--- config.mk ---
export PLATFORM = ihp-sg13g2
export DESIGN_NAME = ehl_gpio_arbiter
export DESIGN_NICKNAME = d
export VERILOG_FILES = /design/src/rtl/ehl_gpio_arbiter.sv
export SDC_FILE = /design/constraint.sdc
export NUM_CORES = 1
export LEC_CHECK = 0
export ABC_AREA = 1
export BUFFER_PORTS_ARGS = -buffer_cell sg13g2_buf_2
export CAP_MARGIN = 5
export CORE_UTILIZATION = 41
export DETAILED_ROUTE_END_ITERATION = 10
export PLACE_DENSITY_LB_ADDON = 0.25
export SLEW_MARGIN = 20
export SYNTH_ARGS = -nofsm -noshare
export SYNTH_HDL_FRONTEND = slang
export SYNTH_SLANG_ARGS = --single-unit
export TNS_END_PERCENT = 5
--- constraint.sdc ---
create_clock -name clk -period 3.4 [get_ports clk]
set_input_delay 0.51 -clock clk [delete_from_list [all_inputs] [get_ports clk]]
set_output_delay 0.51 -clock clk [all_outputs]
set_load 0.05 [all_outputs]
--- src/rtl/ehl_gpio_arbiter.sv ---
// ehl_gpio_arbiter
// ----------------
// Two bus requesters share the single GPIO register-access port: requester 0
// is normally the CPU slave port and requester 1 the debug/DMA port.
// Arbitration is round-robin. A requester can keep ownership across accesses
// with its lock input, so that a read-modify-write on one GPIO register is not
// interleaved with the other requester. A held lock expires after LOCK_TMO
// idle cycles in which its owner does not request (LOCK_TMO = 0 never expires).
//
// Each access runs IDLE -> ACCESS -> RESP -> IDLE:
//   IDLE   : pick a winner and capture its we/addr/wdata
//   ACCESS : one-cycle gpio_wr or gpio_rd strobe to the decoder
//   RESP   : owner's ack pulses, read data is returned, lock and pointer updated
//
// Ports
//   clk, reset          clock, asynchronous active-high reset
//   req0/req1           access request, held with its fields until ack
//   we0/we1             1 = write, 0 = read
//   lock0/lock1         keep ownership after this access
//   addr0/addr1         6-bit GPIO address {reg[3:0], op[1:0]}
//   wdata0/wdata1       write data
//   ack0/ack1           one-cycle completion pulse
//   rdata0/rdata1       read data, valid with ack and held until that port's next ack
//   gpio_wr/gpio_rd     strobes to the decoder, only ever asserted in ACCESS
//   gpio_addr/gpio_wdata address and data to the decoder, hold their last value
//   gpio_rdata          register-file read mux, valid the cycle after gpio_rd
//   grant               one-hot current owner, 0 when idle
//   locked              lock currently held
module ehl_gpio_arbiter #(
    parameter int WIDTH    = 32,
    parameter int LOCK_TMO = 15,
    parameter int TMO_W    = 4
) (
    input  logic             clk,
    input  logic             reset,
    input  logic             req0,
    input  logic             req1,
    input  logic             we0,
    input  logic             we1,
    input  logic             lock0,
    input  logic             lock1,
    input  logic [5:0]       addr0,
    input  logic [5:0]       addr1,
    input  logic [WIDTH-1:0] wdata0,
    input  logic [WIDTH-1:0] wdata1,
    output logic             ack0,
    output logic             ack1,
    output logic [WIDTH-1:0] rdata0,
    output logic [WIDTH-1:0] rdata1,
    output logic             gpio_wr,
    output logic             gpio_rd,
    output logic [5:0]       gpio_addr,
    output logic [WIDTH-1:0] gpio_wdata,
    input  logic [WIDTH-1:0] gpio_rdata,
    output logic [1:0]       grant,
    output logic             locked
);

    typedef enum logic [1:0] {
        IDLE   = 2'd0,
        ACCESS = 2'd1,
        RESP   = 2'd2
    } state_t;

    localparam logic             TMO_ON    = (LOCK_TMO != 0);
    localparam logic [TMO_W-1:0] TMO_LIMIT = TMO_W'(LOCK_TMO);

    state_t             state;
    state_t             state_nxt;

    // Captured request of the current owner
    logic               owner;
    logic               cur_we;
    logic [5:0]         cur_addr;
    logic [WIDTH-1:0]   cur_wdata;

    // Lock, timeout and round-robin bookkeeping
    logic               lock_held;
    logic               lock_owner;
    logic               last_owner;
    logic [TMO_W-1:0]   tmo_cnt;

    logic [WIDTH-1:0]   rdata0_q;
    logic [WIDTH-1:0]   rdata1_q;

    logic               win;
    logic               win_id;
    logic               owner_req;
    logic               tmo_expire;

    // Arbitration and next state. A lock that expires in this cycle no longer
    // restricts eligibility, so the other requester can win in the same cycle.
    always_comb begin
        state_nxt  = state;
        win        = 1'b0;
        win_id     = 1'b0;
        owner_req  = lock_owner ? req1 : req0;
        tmo_expire = (state == IDLE) && TMO_ON && lock_held && !owner_req &&
                     (tmo_cnt == TMO_LIMIT);
        case (state)
            IDLE: begin
                if (lock_held && !tmo_expire) begin
                    win    = owner_req;
                    win_id = lock_owner;
                end else if (req0 && req1) begin
                    win    = 1'b1;
                    win_id = !last_owner;
                end else if (req0 || req1) begin
                    win    = 1'b1;
                    win_id = req1;
                end
                if (win) begin
                    state_nxt = ACCESS;
                end
            end
            ACCESS:  state_nxt = RESP;
            RESP:    state_nxt = IDLE;
            default: state_nxt = IDLE;
        endcase
    end

    // State register; reset mid-access drops the strobe and loses the ack.
    always_ff @(posedge clk or posedge reset) begin
        if (reset) begin
            state <= IDLE;
        end else begin
            state <= state_nxt;
        end
    end

    // Capture the winner's request fields. These also drive gpio_addr and
    // gpio_wdata directly, which is why those outputs hold between accesses.
    always_ff @(posedge clk or posedge reset) begin
        if (reset) begin
            owner     <= 1'b0;
            cur_we    <= 1'b0;
            cur_addr  <= '0;
            cur_wdata <= '0;
        end else if (state == IDLE && win) begin
            owner     <= win_id;
            cur_we    <= win_id ? we1 : we0;
            cur_addr  <= win_id ? addr1 : addr0;
            cur_wdata <= win_id ? wdata1 : wdata0;
        end
    end

    // Lock and timeout. While locked in IDLE without a win the owner is by
    // construction not requesting, so every such cycle counts towards expiry.
    // RESP refreshes the lock from the owner's lock input and moves the
    // round-robin pointer; last_owner starts at 1 so requester 0 wins first.
    always_ff @(posedge clk or posedge reset) begin
        if (reset) begin
            lock_held  <= 1'b0;
            lock_owner <= 1'b0;
            last_owner <= 1'b1;
            tmo_cnt    <= '0;
        end else begin
            case (state)
                IDLE: begin
                    if (tmo_expire) begin
                        lock_held <= 1'b0;
                    end
                    if (win || tmo_expire) begin
                        tmo_cnt <= '0;
                    end else if (TMO_ON && lock_held) begin
                        tmo_cnt <= tmo_cnt + TMO_W'(1);
                    end
                end
                RESP: begin
                    lock_held  <= owner ? lock1 : lock0;
                    lock_owner <= owner;
                    last_owner <= owner;
                end
                default: begin
                end
            endcase
        end
    end

    // Read-data holding registers, loaded at the end of a read's RESP cycle.
    always_ff @(posedge clk or posedge reset) begin
        if (reset) begin
            rdata0_q <= '0;
            rdata1_q <= '0;
        end else if (state == RESP && !cur_we) begin
            if (owner) begin
                rdata1_q <= gpio_rdata;
            end else begin
                rdata0_q <= gpio_rdata;
            end
        end
    end

    // gpio_rdata is only valid during RESP, so a read bypasses it straight to
    // the owner's rdata while ack is high; afterwards the holding register
    // keeps presenting the same value.
    always_comb begin
        gpio_wr    = (state == ACCESS) && cur_we;
        gpio_rd    = (state == ACCESS) && !cur_we;
        gpio_addr  = cur_addr;
        gpio_wdata = cur_wdata;
        ack0       = (state == RESP) && !owner;
        ack1       = (state == RESP) && owner;
        rdata0     = (ack0 && !cur_we) ? gpio_rdata : rdata0_q;
        rdata1     = (ack1 && !cur_we) ? gpio_rdata : rdata1_q;
        grant      = (state == IDLE) ? 2'b00 : (owner ? 2'b10 : 2'b01);
        locked     = lock_held;
    end

endmodule
==> impl_metrics.json, run 1 <==
{
  "path_cells": "nor2b_1 -> inv_1 -> nor2_1 -> nand2_1 -> buf_1 -> buf_1 -> buf_1 -> o21ai_1 -> buf_2",
  "io_pins": 225,
  "grt_use_total_pct": 8.575,
  "cts_setup_buffers": 0,
  "post-route-util_pct": 57.90,
  "clockBufferDepth": 3,
  "syn_to_final_growth_pct": 37.20,
  "cts-root-buf": "buf_8",
  "clk_latency_ns": 0.37,
  "ys_seq_area_share_pct": 56.13,
  "yosysUniqueCellTypes": 23,
  "yosysTopAreaCellShare_pct": 56.13,
  "ys_ff_latch": 113,
  "dr_wl_metal4_um": 194,
  "cts_resized": 0,
  "violations": "fanout limit",
  "required_ns": 2.89,
  "cts_made_buffers": 49,
  "io_buffers": 224,
  "worstHoldPathType": "register to register",
  "drt_first_pass_iters": 6,
  "power_leakage_nw": 704.4,
  "n_antenna_cell": 0,
  "critPathMaxStageDelay_ns": 0.22,
  "arrival_ns": 1.99,
  "slew_headroom_pct": 84.91,
  "p_per_area_nw_per_um2": 574.5,
  "grt_setup_unrepaired": "false",
  "maxSlewViolCount": 0,
  "gp_congestion": 0.5724,
  "syn-num-nets": 762,
  "cap_violations": 0,
  "ant_nets": 0,
  "yosysTopAreaCell": "dfrbpq_1",
  "cp_top_family": "buffers and inverters",
  "die_area_um2": 36140,
  "antenna_found_initial": 0,
  "wirelength_um": 23100,
  "design.core.area_um2": 23370,
  "place_inst": 902,
  "drc": 0,
  "wl_metal2_um": 12360,
  "vias_per_cell": 5.116,
  "dieHeight_um": 190.1,
  "path_buf_inv": 5,
  "status": "finished with violations",
  "mostFrequentLayoutCells": "224 x buf_2, 154 x nand2_1, 137 x inv_1",
  "wire_per_inst_um": 23.91,
  "route.metal3.wl_um": 10540,
  "tightest_slew_ns": 0.3782,
  "critPathKind": "register to output pin",
  "syn_avg_cell_area_um2": 15.27,
  "clock-sinks": 113,
  "clk_pin_slew_ns": 0.02,
  "grt_pass1_vias": 5339,
  "layout_min_cycle_time_ns": 2.497,
  "yosys-top-cells-area": "dfrbpq_1 56%, nand2_1 11%, nand3_1 7.6%, inv_1 6.7%, o21ai_1 6.1%",
  "nNetsFinal": 1069,
  "final_common_cell": "buf_2",
  "well_tap_count": 0,
  "die_w_um": 190.1,
  "power_mw": 7.774,
  "cpMostUsedCell": "buf_1",
  "overflow": 0,
  "final_cells": 966,
  "fp-row-count": 40,
  "path_max_fanout": 8,
  "slowest_stage": "dfrbpq_1",
  "grt_pass1_wl_um": 35580,
  "min_period_over_period_pct": 73.45,
  "syn_inst": 646,
  "grt_max_degree": 17,
  "syn_area_um2": 9863,
  "ir_drop_mv": 6.212,
  "dr.first_iter.drc_count": 211,
  "critPathCaptureType": "output pin",
  "fin_setup_tns_ns": 0,
  "setup_viol": 0,
  "dpl.hpwl_um": 18250,
  "vias": 4942,
  "yosysWarnings": 1,
  "drive_gt1_share_pct": 33.33,
  "finClkSkew_ns": 0.01278,
  "cp-start-kind": "register",
  "fanout_violations": 1,
  "holdBufCountCts": 0,
  "cts_tree": "done",
  "hold_viol": 0,
  "initial_core_util_pct": 42.20,
  "htreeDepth": 5,
  "fmax_mhz": 400.4
}
cell type report:
type / instances / area, µm²
clock inverter: 15 / 81.65
timing repair buffer: 292 / 2526
sequential: 113 / 5536
inverter: 123 / 675.0
fill: 1328 / 9838
multi-input combinational: 374 / 3210
clock buffer: 49 / 1504
cell families after synthesis:
| kind of cell | share of synthesized area, % |
|---|---|
| simple gates | 25.70 |
| buf+inv | 11.33 |
| flops | 56.13 |
| compound gates | 6.549 |
| xor+xnor | 0.2943 |
cells in the mapped netlist:
master / n
nor3_1: 3
dfrbpq_1: 113
buf_4: 5
a22oi_1: 1
nor2b_1: 1
or2_1: 1
buf_1: 7
xnor2_1: 2
nand3b_1: 1
nand2_2: 45
inv_4: 1
nor2_1: 8
nor2_2: 2
buf_2: 17
a21oi_1: 4
nand2b_1: 1
nor3_2: 1
nand2_1: 154
nand4_1: 1
buf_8: 7
o21ai_1: 66
nand3_1: 83
inv_1: 122
final timing paths:
kind / to / startpoint / slack (ns) / depth (start not counted)
worst max-delay path: rdata1[13] / state[1] / 0.90 / 9
worst min register to register: gpio_addr[3] / gpio_addr[3] / 0.29 / 2
worst max register to register: gpio_wdata[28] / state[1] / 1.54 / 15
min in group asynchronous: rdata1_q[7] / reset / 0.50 / 2
max in group asynchronous: rdata0_q[20] / reset / 2.11 / 5
worst min-delay path: gpio_addr[3] / gpio_addr[3] / 0.29 / 2
metal layers:
| metal | global-route usage, % | share of wire, % | vias up |
|---|---|---|---|
| Metal1 | - | - | 2709 |
| Metal2 | 20.66 | 54 | 2204 |
| Metal3 | 14.29 | 46 | 29 |
| Metal4 | 0 | 0.84 | 0 |
| Metal5 | 0 | 0 | - |
state kept, by name (all words and copies together), names as in the netlist:
| name | flops |
|---|---|
| rdata1_q | 32 |
| owner | 1 |
| rdata0_q | 32 |
| lock_owner | 1 |
| locked | 1 |
| state | 2 |
| cur_we | 1 |
| last_owner | 1 |
| gpio_addr | 6 |
| gpio_wdata | 32 |
| tmo_cnt | 4 |
per-stage QoR:
step | setup slack, ns | area [µm²] | hold slack [ns]
detailed placement | 1.262 | 11950 | 0.2838
floorplan | 0.7435 | 9863 | 0.2725
finish | 0.9027 | 13530 | 0.2924
global route | 0.6522 | 13530 | 0.3039
CTS | 0.8963 | 13530 | 0.2933
global placement | 1.332 | 11950 | 0.2832
worst register-to-register path: cells and delay by family, from the launching register on:
| kind | cells | stage delay [ns] |
|---|---|---|
| buf+inv | 5 | 0.80 |
| flops | 1 | 0.21 |
| simple gates | 10 | 0.74 |
power by group:
part / total (mW) / switching [mW] / internal, mW
clock network: 1.95 / 0.545 / 1.40
registers: 2.86 / 0.155 / 2.70
logic: 2.97 / 2.17 / 0.795
No activity file was read; power rests on OpenSTA's default activity.
==> inputs of run 2 (changes only) <==
--- a/config.mk
+++ b/config.mk
@@ -5,7 +5,7 @@
 export SDC_FILE = /design/constraint.sdc
 export NUM_CORES = 1
 export LEC_CHECK = 0
-export ABC_AREA = 1
+export ABC_AREA = 0
 export BUFFER_PORTS_ARGS = -buffer_cell sg13g2_buf_2
 export CAP_MARGIN = 5
 export CORE_UTILIZATION = 41
==> constraint.sdc (replaced) <==
create_clock -name clk -period 2.2 [get_ports clk]
set_input_delay 0.33 -clock clk [delete_from_list [all_inputs] [get_ports clk]]
set_output_delay 0.33 -clock clk [all_outputs]
set_load 0.05 [all_outputs]
==> run 2 against run 1 <==
The flow still finishes with violations (fanout limit). Via count is 30% lower. Area after synthesis is 11% lower. Wire length is 15% lower. Die area is 9.1% lower. Synthesized cell count is 51% lower. Critical path type unchanged. Largest power group is now registers. Highest routed layer unchanged.
==> impl_metrics.json, run 2 <==
{
  "busiest_layer": "Metal2",
  "clk_pin_slew_ns": 0.02,
  "ir_drop_mv": 12.46,
  "required_ns": 1.87,
  "wirelength_um": 19530,
  "power_frac_comb_pct": 37.2,
  "grt_util_metal2_pct": 17.45,
  "yosysTopAreaCellShare_pct": 63.10,
  "tightest_slew_ns": 0.2730,
  "seqPwrFrac_pct": 37.5,
  "ys_seq_area_share_pct": 63.10,
  "yosysTopAreaCell": "dfrbpq_1",
  "layout_min_cycle_time_ns": 2.054,
  "fin_setup_tns_ns": 0,
  "cts_tree": "done",
  "dieHeight_um": 181.3,
  "syn-num-nets": 433,
  "ys_ff_latch": 113,
  "globalRoutemetal4Util_pct": 0,
  "antenna_found_initial": 0,
  "critPathKind": "register to output pin",
  "die_w_um": 181.3,
  "p_int_mw": 7.997,
  "slew_headroom_pct": 89.11,
  "setup_viol": 0,
  "drc": 0,
  "yosysUniqueCellTypes": 23,
  "clk_latency_ns": 0.35,
  "power_mw": 11.80,
  "fmax_mhz": 486.8,
  "fanout_violations": 1,
  "design.core.area_um2": 20960,
  "well_tap_count": 0,
  "ant_nets": 0,
  "grt_pass1_wl_um": 29470,
  "fp-row-count": 38,
  "nNetsFinal": 738,
  "die_area_um2": 32860,
  "vias_per_cell": 5.436,
  "worstHoldPathType": "input pin to register",
  "mostFrequentLayoutCells": "226 x buf_2, 145 x mux2_1, 113 x dfrbpq_1",
  "gp_congestion": 0.5959,
  "dr_wl_metal4_um": 15,
  "syn_inst": 317,
  "p_per_area_nw_per_um2": 935.6,
  "htreeDepth": 5,
  "synth_common_cells": "145 x mux2_1, 113 x dfrbpq_1, 10 x buf_2",
  "vias": 3452,
  "grt_max_degree": 17,
  "min_period_over_period_pct": 93.37,
  "syn_to_final_growth_pct": 43.74,
  "wl_metal2_um": 9571,
  "clock-sinks": 113,
  "power_leakage_nw": 638.2,
  "cts_resized": 0,
  "cp-start-kind": "register",
  "use_metal3_pct": 14.48,
  "overflow": 0,
  "holdBufCountCts": 0,
  "n_antenna_cell": 0,
  "arrival_ns": 1.72,
  "path_max_fanout": 8,
  "timing.hold.ws_ns": 0.1912,
  "hold_viol": 0,
  "yosys-top-cells-area": "dfrbpq_1 63%, mux2_1 30%, buf_8 1.1%, buf_2 1.0%, o21ai_1 0.62%",
  "dr.first_iter.drc_count": 127,
  "multi_input_area_um2": 3030,
  "clkPwrFrac_pct": 25.3,
  "yosysMostFrequentCell": "mux2_1",
  "io_buffers": 224,
  "drive_gt1_share_pct": 44.88,
  "initial_core_util_pct": 41.85,
  "synthMuxAreaShare_pct": 29.99,
  "synth-compound-area-share_pct": 1.013,
  "grt_pass1_vias": 4075,
  "grt_use_total_pct": 7.925,
  "dpl.hpwl_um": 15510,
  "finClkSkew_ns": 0.004547,
  "clockBufferDepth": 3,
  "synth-main-ff-cell": "dfrbpq_1",
  "maxSlewViolCount": 0,
  "route.metal3.wl_um": 9938,
  "cap_violations": 0,
  "synthSimpleGateAreaFrac_pct": 2.792,
  "wire_per_inst_um": 30.75,
  "critPathCaptureType": "output pin",
  "cts-root-buf": "buf_8",
  "syn_area_um2": 8773,
  "syn_avg_cell_area_um2": 27.67,
  "final_common_cell": "buf_2",
  "p_sw_mw": 3.800,
  "drt_first_pass_iters": 4,
  "io_pins": 225,
  "synth-xor-area-share_pct": 0.6618,
  "switching_share_pct": 32.21,
  "violations": "fanout limit",
  "cts_made_buffers": 49,
  "cts_setup_buffers": 0,
  "status": "finished with violations",
  "synth_comb_area_leader": "multiplexers",
  "yosysWarnings": 1,
  "grt_setup_unrepaired": "false",
  "seq_area_um2": 5536,
  "fillers": 1025
}
-- run 2: critical path, stage by stage (launching register included) --
cell and delay (ns):
dfrbpq_1 0.21, nor2b_1 0.17, and2_1 0.15, nor2b_1 0.12, buf_4 0.13, buf_1 0.22
mux2_1 0.23, buf_2 0.15
-- run 2: layer usage --
| metal | vias up | part of all wire [%] |
|---|---|---|
| Metal1 | 1848 | - |
| Metal2 | 1598 | 49 |
| Metal3 | 6 | 51 |
| Metal4 | 0 | 0.077 |
| Metal5 | - | 0 |
-- run 2: worst paths after layout --
check,startpoint,to,slack (ns),cells past startpoint
worst max-delay path,state[1],rdata1[1],0.15,7
max in group asynchronous,reset,gpio_wdata[3],1.33,5
worst max register to register,state[0],gpio_wdata[0],0.61,8
worst min-delay path,gpio_rdata[22],rdata0_q[22],0.19,2
min in group asynchronous,reset,gpio_wdata[26],0.35,3
worst min register to register,gpio_wdata[6],gpio_wdata[6],0.31,1
-- run 2: metrics by stage --
stage | setup slack [ns] | cells | util [%] | cell area, µm²
final | 0.1458 | 635 | 60.16 | 12610
after global routing | 0.01090 | 635 | 60.16 | 12610
after CTS | 0.09516 | 635 | 60.13 | 12600
after detailed placement | 0.4739 | 571 | 52.56 | 11020
after global placement | 0.5277 | 571 | 52.56 | 11020
after floorplan | 0.5569 | 317 | - | 8774
-- run 2: final cells by class --
| type | instances | area share [%] |
|---|---|---|
| clock buffers | 49 | 11.93 |
| inverters | 3 | 0.1871 |
| multi-input cells | 186 | 24.03 |
| flip-flops and latches | 113 | 43.90 |
| repair buffers | 269 | 19.31 |
| clock inverters | 15 | 0.6475 |
-- run 2: logic make-up (layout without fill, tap and decap cells) --
logic type | count (synthesis) | count (layout)
flops | 113 | 113
compound gates | 9 | 9
mux | 145 | 145
buf+inv | 18 | 336
simple gates | 28 | 28
xor+xnor | 4 | 4
-- run 2: power groups by stage --
stage | registers, mW | logic [mW] | clock network [mW]
floorplan | 4.96 | 2.68 | 0
global placement | 4.43 | 4.38 | 0
detailed placement | 4.44 | 4.42 | 0
CTS | 4.43 | 4.43 | 3.02
global route | 4.49 | 4.62 | 3.13
finish | 4.42 | 4.39 | 2.99
